**src/rtl/sump_cmd_rx.sv**
```systemverilog
// SUMP command deframer: assembles 1-byte short and 5-byte long commands from the
// RXD byte stream. Define SUMP_RESET_DETECT_EN to enable the five-zeros soft reset detector.
module sump_cmd_rx #(
    parameter int DW  = 32,
    parameter int TMO = 50_000,
    parameter int TCW = 16
) (
    input  logic          clk,
    input  logic          rst,
    input  logic          str_rxd_tvalid,
    input  logic [7:0]    str_rxd_tdata,
    output logic          str_rxd_tready,
    output logic [7:0]    cmd_code,
    output logic [DW-1:0] cmd_data,
    output logic          cmd_valid,
    input  logic          cmd_ready,
    output logic          err_timeout,
    output logic          soft_reset
);

    typedef enum logic [1:0] {
        IDLE = 2'd0,
        DATA = 2'd1,
        HOLD = 2'd2
    } state_t;

    localparam logic [TCW-1:0] TMO_LAST = TCW'((TMO == 0) ? 0 : TMO - 1);

    generate
        if (DW != 32) begin : g_bad_dw
            $error("sump_cmd_rx: DW must be 32");
        end
    endgenerate

    state_t         state;
    state_t         state_nxt;
    logic [1:0]     cnt;
    logic [TCW-1:0] tmo;
    logic           rdy_en;
    logic           byte_acc;
    logic           tmo_hit;

    assign byte_acc = str_rxd_tvalid & str_rxd_tready;
    // An accepted byte in the would-be timeout cycle wins over the timeout.
    assign tmo_hit  = (TMO != 0) && (state == DATA) && !byte_acc && (tmo == TMO_LAST);

    always_ff @(posedge clk or negedge rst) begin
        if (!rst) begin
            state <= IDLE;
        end else begin
            state <= state_nxt;
        end
    end

    always_comb begin
        state_nxt = state;
        case (state)
            IDLE: begin
                if (byte_acc) begin
                    state_nxt = str_rxd_tdata[7] ? DATA : HOLD;
                end
            end
            DATA: begin
                if (byte_acc && (cnt == 2'd3)) begin
                    state_nxt = HOLD;
                end else if (tmo_hit) begin
                    state_nxt = IDLE;
                end
            end
            HOLD: begin
                if (cmd_ready) begin
                    state_nxt = IDLE;
                end
            end
            default: state_nxt = IDLE;
        endcase
    end

    // rdy_en keeps tready low until the first clock after reset release.
    always_comb begin
        str_rxd_tready = rdy_en && (state != HOLD);
        cmd_valid      = (state == HOLD);
    end

    always_ff @(posedge clk or negedge rst) begin
        if (!rst) begin
            rdy_en      <= 1'b0;
            cnt         <= 2'd0;
            tmo         <= '0;
            cmd_code    <= 8'h00;
            cmd_data    <= '0;
            err_timeout <= 1'b0;
        end else begin
            rdy_en      <= 1'b1;
            err_timeout <= tmo_hit;
            case (state)
                IDLE: begin
                    if (byte_acc) begin
                        cmd_code <= str_rxd_tdata;
                        cmd_data <= '0;
                        cnt      <= 2'd0;
                        tmo      <= '0;
                    end
                end
                DATA: begin
                    if (byte_acc) begin
                        cmd_data[{cnt, 3'b000} +: 8] <= str_rxd_tdata;
                        cnt <= cnt + 2'd1;
                        tmo <= '0;
                    end else begin
                        tmo <= tmo + TCW'(1);
                    end
                end
                default: begin
                end
            endcase
        end
    end

`ifdef SUMP_RESET_DETECT_EN
    logic       cmd_acc;
    logic [2:0] zero_run;

    assign cmd_acc = cmd_valid & cmd_ready;

    // Counts consecutive handshaken 0x00 commands; the fifth fires soft_reset.
    always_ff @(posedge clk or negedge rst) begin
        if (!rst) begin
            zero_run   <= 3'd0;
            soft_reset <= 1'b0;
        end else begin
            soft_reset <= 1'b0;
            if (tmo_hit) begin
                zero_run <= 3'd0;
            end else if (cmd_acc) begin
                if (cmd_code == 8'h00) begin
                    if (zero_run == 3'd4) begin
                        soft_reset <= 1'b1;
                        zero_run   <= 3'd0;
                    end else begin
                        zero_run <= zero_run + 3'd1;
                    end
                end else begin
                    zero_run <= 3'd0;
                end
            end
        end
    end
`else
    assign soft_reset = 1'b0;
`endif

endmodule

```
**config.mk**
```make
export PLATFORM = ihp-sg13g2
export DESIGN_NAME = sump_cmd_rx
export DESIGN_NICKNAME = d
export VERILOG_FILES = /design/src/rtl/sump_cmd_rx.sv
export SDC_FILE = /design/constraint.sdc
export NUM_CORES = 1
export LEC_CHECK = 0
export ABC_AREA = 1
export BUFFER_PORTS_ARGS = -buffer_cell sg13g2_buf_2
export CAP_MARGIN = 20
export CORE_MARGIN = 25
export CORE_UTILIZATION = 38
export DETAILED_ROUTE_END_ITERATION = 10
export SYNTH_ARGS = -nofsm -noshare
export SYNTH_HDL_FRONTEND = slang
export SYNTH_SLANG_ARGS = --single-unit
```
**constraint.sdc**
```tcl
create_clock -name clk -period 1.2 [get_ports clk]
set_input_delay 0.12 -clock clk [delete_from_list [all_inputs] [get_ports clk]]
set_output_delay 0.12 -clock clk [all_outputs]
set_load 0.05 [all_outputs]
```
==> results of run 1 <==
[synthesized netlist by cell type, types with 2 or more instances]
| cell type | number | share of area (%) |
|---|---|---|
| nor2_1 | 33 | 4.7 |
| nand2_1 | 60 | 8.6 |
| dfrbpq_1 | 62 | 60 |
| nor2b_1 | 6 | 1.1 |
| nand3_1 | 9 | 1.6 |
| inv_1 | 60 | 6.5 |
| nor3_1 | 7 | 1.3 |
| nand4_1 | 4 | 0.86 |
| inv_4 | 2 | 0.43 |
| buf_1 | 4 | 0.57 |
| nand2_2 | 3 | 0.65 |
| nor4_1 | 2 | 0.43 |
| a21oi_1 | 7 | 1.3 |
| o21ai_1 | 51 | 9.2 |
[through the flow]
stage | utilization [%] | hold slack (ns) | TNS [ns]
final | 50.40 | 0.01771 | -0.05941
after global routing | 50.40 | 0.001218 | -0.4712
after CTS | 48.77 | 0.005050 | 0
after detailed placement | 44.44 | 0.2827 | -0.05020
after global placement | 44.44 | 0.2771 | 0
after floorplan | - | 0.2170 | 0
[registers in the layout, indices dropped and copies added (netlist names)]
name and count:
rdy_en 1, cmd_data 32, tmo 16, state 2
err_timeout 1, cmd_code 8, cnt 2
[worst reg2reg max path, stage by stage (launching register included)]
cell	delay [ns]
dfrbpq_2	0.20
inv_4	0.03
nand2_2	0.03
nand4_1	0.12
buf_2	0.12
nand2_2	0.04
nand3_1	0.12
nor3_2	0.16
buf_2	0.13
nand2_2	0.06
nor2b_1	0.08
nor3_1	0.04
[per-layer routing]
metal   track usage (%)  wire length, µm  share of wire [%]
Metal5                0                0                  0
Metal4                0              134                1.3
Metal3            8.572             4627                 45
Metal2            13.27             5630                 54
[final cells by class]
type	count	area share (%)
sequential	62	46.46
tie	2	0.2214
timing repair buffer	103	14.11
inverter	63	5.728
clock inverter	2	0.1660
clock buffer	30	7.416
multi-input combinational	190	25.90
[what timing repair did]
action / 4_1_cts / 5_1_grt
setup buffers: 3 / 11
pin swaps: 1 / 13
endpoints found under the setup margin: 3 / 42
hold endpoints to repair: 3 / 0
hold buffers: 2 / 0
resized for setup: 1 / 40
[power by group through the flow]
stage / clock (mW) / combinational [mW] / sequential [mW]
after floorplan: 0 / 0.605 / 3.92
after global placement: 0 / 1.53 / 3.49
after detailed placement: 0 / 1.54 / 3.50
after CTS: 1.79 / 1.56 / 3.48
after global routing: 1.88 / 1.76 / 3.52
final: 1.76 / 1.61 / 3.48
[cells by family after synthesis]
logic type,Yosys count,share of synthesized area [%]
AOI/OAI and AO/OA,60,10.88
buffers and inverters,69,8.076
and+or+nand+nor,130,20.67
other,2,0.2872
DFF,62,60.09
[how the worst max path moves through the flow]
stage                        start  endpoint  slack (ns)  cells after the start
final                     state[0]   tmo[13]       -0.05                     11
after CTS                   tmo[0]   tmo[15]        0.02                     10
after global routing        tmo[7]   tmo[13]       -0.12                      9
after floorplan           state[1]  state[1]       0.005                     10
after detailed placement  state[0]    tmo[9]       -0.03                      9
after global placement    state[0]    tmo[9]        0.02                      9
==> flow_results.xml, run 1 <==
<?xml version="1.0" encoding="UTF-8"?>
<metrics>
  <group name="run_status">
    <metric name="run_status" unit="">finished, violations left</metric>
    <metric name="violations_in_the_final_reports" unit="">fanout limit, setup timing</metric>
  </group>
  <group name="worst_setup_path">
    <metric name="timing.critical_path.from_type" unit="">flop</metric>
    <metric name="timing.critical_path.max_delay_family" unit="">simple AND/OR/NAND/NOR gates</metric>
    <metric name="worst_setup_path_end_kind" unit="">flop</metric>
    <metric name="crit_type" unit="">flop to flop</metric>
    <metric name="critical_path.most_common_cell" unit="">nand2_2</metric>
    <metric name="critical_path_arrival" unit="ns">1.46</metric>
    <metric name="crit_chain" unit="">inv_4 -&gt; nand2_2 -&gt; nand4_1 -&gt; buf_2 -&gt; nand2_2 -&gt; nand3_1 -&gt; nor3_2 -&gt; buf_2 -&gt; nand2_2 -&gt; nor2b_1 -&gt; nor3_1</metric>
    <metric name="critPathMaxFanout" unit="">4</metric>
    <metric name="timing.critical_path.required" unit="ns">1.41</metric>
    <metric name="crit_path_max_incr_delay" unit="ns">0.20</metric>
    <metric name="r2r_cells" unit="">11</metric>
    <metric name="r2r_end" unit="">tmo[13]</metric>
    <metric name="worst-path-buf-inv" unit="">3</metric>
    <metric name="critical_r2r_launch" unit="">state[0]</metric>
    <metric name="r2r_setup_slack" unit="ns">-0.05</metric>
    <metric name="critPathSlowestCell" unit="">dfrbpq_2</metric>
  </group>
  <group name="routing">
    <metric name="postRouteWirelength" unit="µm">10390</metric>
    <metric name="vias_per_cell" unit="">5.524</metric>
    <metric name="initialDrtViolationCount" unit="">140</metric>
    <metric name="postRouteAntennaNets" unit="">0</metric>
    <metric name="vias" unit="">2497</metric>
    <metric name="first_pass_iters" unit="">4</metric>
    <metric name="routedWlPerCell" unit="µm">22.99</metric>
    <metric name="drc" unit="">0</metric>
  </group>
  <group name="placement">
    <metric name="port_buffers" unit="">54</metric>
    <metric name="post-dp-hpwl" unit="µm">7830</metric>
    <metric name="gp_congestion" unit="">0.4966</metric>
    <metric name="placement.cell_area" unit="µm²">5781</metric>
    <metric name="dp_slack" unit="ns">-0.02574</metric>
    <metric name="dp.cells" unit="">405</metric>
  </group>
  <group name="layout">
    <metric name="final-seq-area" unit="µm²">3046</metric>
    <metric name="multiInputGateArea" unit="µm²">1698</metric>
    <metric name="area_delta_synth_final" unit="%">29.72</metric>
    <metric name="drive_gt1_share" unit="%">28.10</metric>
    <metric name="fin_area" unit="µm²">6557</metric>
    <metric name="layout.filler_cells" unit="">787</metric>
    <metric name="layout_commonest_cell" unit="">buf_2</metric>
    <metric name="layout_common_cells" unit="">buf_2, dfrbpq_1, inv_1</metric>
    <metric name="fin_cells" unit="">452</metric>
    <metric name="n_antenna_cell" unit="">0</metric>
    <metric name="numnets_final" unit="">451</metric>
  </group>
  <group name="power_and_ir_drop">
    <metric name="power_density" unit="nW/µm²">1045</metric>
    <metric name="switching_share" unit="%">27.60</metric>
    <metric name="vdd_ir_drop_max" unit="V">0.009982</metric>
    <metric name="clockPowerShare" unit="%">25.6</metric>
    <metric name="cellInternalPower" unit="mW">4.962</metric>
    <metric name="p_leak" unit="nW">434.6</metric>
    <metric name="seqPwrFrac" unit="%">50.8</metric>
    <metric name="share_comb_of_total_power" unit="%">23.5</metric>
    <metric name="fin_total_pwr" unit="mW">6.854</metric>
    <metric name="total_switching_power" unit="mW">1.891</metric>
  </group>
  <group name="die">
    <metric name="taps" unit="">0</metric>
    <metric name="boundary_pins" unit="">56</metric>
    <metric name="die_area" unit="µm²">27340</metric>
    <metric name="dieWidth" unit="µm">165.3</metric>
    <metric name="floorplan.initialDensity" unit="%">38.86</metric>
    <metric name="core.rowCount" unit="">30</metric>
    <metric name="die_height" unit="µm">165.3</metric>
    <metric name="floorplan_core_area" unit="µm²">13010</metric>
  </group>
  <group name="timing">
    <metric name="fin_skew" unit="ns">0.003953</metric>
    <metric name="max_freq" unit="GHz">0.7999</metric>
    <metric name="drv_fanout" unit="">1</metric>
    <metric name="final_max_slew_viol_count" unit="">0</metric>
    <metric name="timing.final.hold_violations" unit="">0</metric>
    <metric name="min_period" unit="ns">1.250</metric>
    <metric name="timing.final.setup_violations" unit="">3</metric>
    <metric name="tightest_slew" unit="ns">0.2429</metric>
    <metric name="timing.max_slew.rel_slack" unit="%">90.31</metric>
    <metric name="postLayoutSetupSlackWorst" unit="ns">-0.05023</metric>
    <metric name="rsz0062_at_grt" unit="">yes</metric>
    <metric name="timing.final.crit_share" unit="%">104.2</metric>
  </group>
  <group name="synthesis">
    <metric name="ys.warnings.count" unit="">1</metric>
    <metric name="mappedNetlistNets" unit="">335</metric>
    <metric name="postSynthCellCount" unit="">323</metric>
    <metric name="synth.yosys.seq_area_share" unit="%">60.09</metric>
    <metric name="dominantRegCellSynth" unit="">dfrbpq_1</metric>
    <metric name="synth_cell_types" unit="">27</metric>
    <metric name="syn_avg_cell_area" unit="µm²">15.65</metric>
    <metric name="post_synth_instance_area" unit="µm²">5055</metric>
    <metric name="ys_seq_elements" unit="">62</metric>
  </group>
  <group name="clock_tree">
    <metric name="htreeDepth" unit="">4</metric>
    <metric name="numClockSinks" unit="">62</metric>
    <metric name="clockRootBuffer" unit="">buf_4</metric>
    <metric name="tritoncts.num_buffers" unit="">17</metric>
    <metric name="cts-root-to-sink-buffers" unit="">2</metric>
    <metric name="clock_tree_from_tritoncts" unit="">built</metric>
    <metric name="clk_latency" unit="ns">0.33</metric>
    <metric name="clk_pin_slew_worst_paths" unit="ns">0.03</metric>
  </group>
  <group name="global_routing">
    <metric name="grt_start_max_net_pins" unit="">17</metric>
    <metric name="grt_first_pass_wirelength" unit="µm">16080</metric>
    <metric name="grt_usage" unit="%">5.329</metric>
    <metric name="first_global_vias" unit="">2538</metric>
    <metric name="grt.overflow.total" unit="">0</metric>
    <metric name="initial_antenna_violation_count" unit="">0</metric>
  </group>
  <group name="min_path">
    <metric name="worstHoldPathType" unit="">primary input to async pin</metric>
  </group>
  <group name="flow_run">
    <metric name="max-cap-violations" unit="">0</metric>
  </group>
</metrics>
(Power assumes the default switching activity.)
==> inputs of run 2 (changes only) <==
--- a/config.mk
+++ b/config.mk
@@ -8,6 +8,7 @@
 export ABC_AREA = 1
 export BUFFER_PORTS_ARGS = -buffer_cell sg13g2_buf_2
 export CAP_MARGIN = 20
+export CORE_ASPECT_RATIO = 0.75
 export CORE_MARGIN = 25
 export CORE_UTILIZATION = 38
 export DETAILED_ROUTE_END_ITERATION = 10
==> run 2 against run 1 <==
The run still ends with fanout limit, setup timing unresolved. Non-clock buffer count is 6 lower. Routed wire length grew 3.0%. Total power is 0.67% lower. Clock skew up 0.0018 ns. First-iteration DRC count increased by 5.7%. Setup slack improved by 0.0076 ns. Die area is 0.44% higher. Clock power is essentially flat. Sequential cell count is the same. Count of clock-buffer cells in the layout did not move. Highest routed layer unchanged.
==> flow_results.xml, run 2 (same netlist as run 1, synthesis figures left out) <==
<?xml version="1.0" encoding="UTF-8"?>
<metrics>
  <group name="power_and_ir_drop">
    <metric name="vdd_ir_drop_max" unit="V">0.02707</metric>
    <metric name="share_comb_of_total_power" unit="%">23.1</metric>
    <metric name="switching_share" unit="%">27.69</metric>
    <metric name="clockPowerShare" unit="%">25.7</metric>
    <metric name="cellInternalPower" unit="mW">4.922</metric>
    <metric name="total_switching_power" unit="mW">1.885</metric>
    <metric name="power_density" unit="nW/µm²">1053</metric>
    <metric name="p_leak" unit="nW">444.1</metric>
    <metric name="seqPwrFrac" unit="%">51.2</metric>
  </group>
  <group name="clock_tree">
    <metric name="clk_latency" unit="ns">0.33</metric>
    <metric name="clockRootBuffer" unit="">buf_4</metric>
    <metric name="tritoncts.num_buffers" unit="">17</metric>
    <metric name="clock_tree_from_tritoncts" unit="">built</metric>
    <metric name="clk_pin_slew_worst_paths" unit="ns">0.03</metric>
    <metric name="htreeDepth" unit="">4</metric>
    <metric name="cts-root-to-sink-buffers" unit="">2</metric>
    <metric name="numClockSinks" unit="">62</metric>
  </group>
  <group name="die">
    <metric name="core.rowCount" unit="">26</metric>
    <metric name="dieWidth" unit="µm">183.2</metric>
    <metric name="boundary_pins" unit="">56</metric>
    <metric name="die_area" unit="µm²">27460</metric>
    <metric name="floorplan.initialDensity" unit="%">38.82</metric>
    <metric name="taps" unit="">0</metric>
    <metric name="die_height" unit="µm">149.9</metric>
    <metric name="floorplan_core_area" unit="µm²">13020</metric>
  </group>
  <group name="timing">
    <metric name="timing.final.crit_share" unit="%">103.5</metric>
    <metric name="timing.final.hold_violations" unit="">0</metric>
    <metric name="timing.max_slew.rel_slack" unit="%">90.40</metric>
    <metric name="min_period" unit="ns">1.243</metric>
    <metric name="rsz0062_at_grt" unit="">yes</metric>
    <metric name="fin_skew" unit="ns">0.005747</metric>
    <metric name="postLayoutSetupSlackWorst" unit="ns">-0.04259</metric>
    <metric name="final_max_slew_viol_count" unit="">0</metric>
    <metric name="drv_fanout" unit="">1</metric>
    <metric name="timing.final.setup_violations" unit="">3</metric>
    <metric name="tightest_slew" unit="ns">0.2408</metric>
    <metric name="max_freq" unit="GHz">0.8048</metric>
    <metric name="finalHoldWorstSlack" unit="ns">0.01893</metric>
  </group>
  <group name="layout">
    <metric name="layout_common_cells" unit="">buf_2, inv_1, nand2_1, dfrbpq_1, o21ai_1</metric>
    <metric name="layout.filler_cells" unit="">771</metric>
    <metric name="layout_commonest_cell" unit="">buf_2</metric>
    <metric name="biggestRegsByFlops" unit="">cmd_data (32), tmo (16), cmd_code (8)</metric>
    <metric name="area_delta_synth_final" unit="%">27.96</metric>
    <metric name="largest_reg_flops" unit="">32</metric>
    <metric name="registers.top_by_ff_count" unit="">cmd_data</metric>
    <metric name="fin_cells" unit="">446</metric>
    <metric name="drive_gt1_share" unit="%">26.01</metric>
    <metric name="numnets_final" unit="">445</metric>
    <metric name="n_antenna_cell" unit="">0</metric>
  </group>
  <group name="routing">
    <metric name="wl_metal2" unit="µm">5383</metric>
    <metric name="vias" unit="">2429</metric>
    <metric name="initialDrtViolationCount" unit="">148</metric>
    <metric name="routedWlPerCell" unit="µm">23.99</metric>
    <metric name="wl_metal4" unit="µm">89</metric>
    <metric name="vias_per_cell" unit="">5.446</metric>
    <metric name="postRouteAntennaNets" unit="">0</metric>
    <metric name="drc" unit="">0</metric>
    <metric name="metal3_wirelength" unit="µm">5227</metric>
    <metric name="first_pass_iters" unit="">4</metric>
    <metric name="postRouteWirelength" unit="µm">10700</metric>
  </group>
  <group name="placement">
    <metric name="post-dp-hpwl" unit="µm">8059</metric>
    <metric name="port_buffers" unit="">54</metric>
    <metric name="dp.cells" unit="">402</metric>
    <metric name="gp_congestion" unit="">0.5010</metric>
  </group>
  <group name="worst_setup_path">
    <metric name="crit_type" unit="">flop to flop</metric>
    <metric name="critical_path_arrival" unit="ns">1.45</metric>
    <metric name="timing.critical_path.required" unit="ns">1.41</metric>
    <metric name="critPathMaxFanout" unit="">4</metric>
    <metric name="worst-path-buf-inv" unit="">4</metric>
    <metric name="timing.critical_path.from_type" unit="">flop</metric>
    <metric name="crit_path_max_incr_delay" unit="ns">0.20</metric>
    <metric name="r2r_setup_slack" unit="ns">-0.04</metric>
    <metric name="crit_start" unit="">state[0]</metric>
    <metric name="critical_path.most_common_cell" unit="">nand2_2</metric>
    <metric name="crit_chain" unit="">inv_4 -&gt; nand2_2 -&gt; nand4_1 -&gt; buf_4 -&gt; nand2_2 -&gt; nand3_1 -&gt; nor3_2 -&gt; buf_1 -&gt; buf_2 -&gt; o21ai_1 -&gt; nor2b_1</metric>
    <metric name="worst_setup_path_end_kind" unit="">flop</metric>
    <metric name="critical_r2r_launch" unit="">state[0]</metric>
    <metric name="critPathSlowestCell" unit="">dfrbpq_2</metric>
    <metric name="r2r_cells" unit="">11</metric>
    <metric name="timing.critical_path.max_delay_family" unit="">simple AND/OR/NAND/NOR gates</metric>
    <metric name="r2r_end" unit="">tmo[12]</metric>
  </group>
  <group name="global_routing">
    <metric name="grt_first_pass_wirelength" unit="µm">16110</metric>
    <metric name="initial_antenna_violation_count" unit="">0</metric>
    <metric name="grt_start_max_net_pins" unit="">17</metric>
    <metric name="grt_usage" unit="%">5.272</metric>
    <metric name="first_global_vias" unit="">2573</metric>
    <metric name="grt.overflow.total" unit="">0</metric>
  </group>
  <group name="run_status">
    <metric name="run_status" unit="">finished, violations left</metric>
    <metric name="violations_in_the_final_reports" unit="">fanout limit, setup timing</metric>
  </group>
  <group name="min_path">
    <metric name="worstHoldPathType" unit="">primary input to flop</metric>
    <metric name="hold_path_startpoint" unit="">str_rxd_tdata[5]</metric>
    <metric name="worst_hold_path.endpoint" unit="">cmd_data[29]</metric>
    <metric name="worst_hold_path.num_cells" unit="">3</metric>
  </group>
  <group name="flow_run">
    <metric name="max-cap-violations" unit="">0</metric>
  </group>
</metrics>
-- run 2: power by group through the flow --
stage / logic [mW] / clock network (mW) / registers (mW)
2_1_floorplan: 0.605 / 0 / 3.92
3_3_place_gp: 1.51 / 0 / 3.50
3_5_place_dp: 1.52 / 0 / 3.51
4_1_cts: 1.53 / 1.77 / 3.49
5_1_grt: 1.71 / 1.86 / 3.52
6_report: 1.57 / 1.75 / 3.49
-- run 2: how the worst max path moves through the flow --
stage                    end  depth (start not counted)  slack, ns
detailed placement  state[1]                          6      0.003
floorplan           state[1]                         10      0.005
global placement    state[1]                          6       0.04
global route         tmo[12]                         10      -0.16
finish               tmo[12]                         11      -0.04
CTS                  tmo[13]                         10    -0.0008
-- run 2: per-stage QoR --
step	area, µm²	utilization, %	worst slack [ns]	power (mW)	TNS [ns]
final	6468	49.68	-0.04259	6.808	-0.07108
after floorplan	5095	-	0.005278	4.524	0
after CTS	6300	48.38	-0.0008189	6.788	-0.0008189
after detailed placement	5766	44.29	0.003459	5.029	0
after global routing	6468	49.68	-0.1578	7.094	-0.6501
after global placement	5766	44.29	0.03852	5.005	0
-- run 2: cell type report --
| cell class | count | area, µm² | share of cell area [%] |
|---|---|---|---|
| Sequential cell | 62 | 3050 | 47.15 |
| Multi-Input combinational cell | 190 | 1675 | 25.89 |
| Timing Repair Buffer | 97 | 863.7 | 13.35 |
| Clock buffer | 30 | 486.3 | 7.518 |
| Inverter | 63 | 368.3 | 5.694 |
| Tie cell | 2 | 14.52 | 0.2244 |
| Clock inverter | 2 | 10.89 | 0.1683 |
-- run 2: timing repair --
action                                 in CTS  in global routing
setup buffers                               1                  9
pin swaps                                   1                 10
setup endpoints to repair                   3                 34
endpoints found under the hold margin       1                  1
gates resized for setup                     2                 25
hold buffers                                1                  1
-- run 2: per-layer routing --
| layer | global-route usage, % | up-vias | part of all wire [%] |
|---|---|---|---|
| Metal2 | 11.93 | 1115 | 50 |
| Metal1 | - | 1295 | - |
| Metal3 | 9.430 | 19 | 49 |
| Metal4 | 0 | 0 | 0.83 |
| Metal5 | 0 | - | 0 |
-- run 2: tightest hold or removal path, delay by kind of cell --
kind,cells,cell delay [ns]
AOI/OAI and AO/OA,1,0.07
buffers and inverters,2,0.12
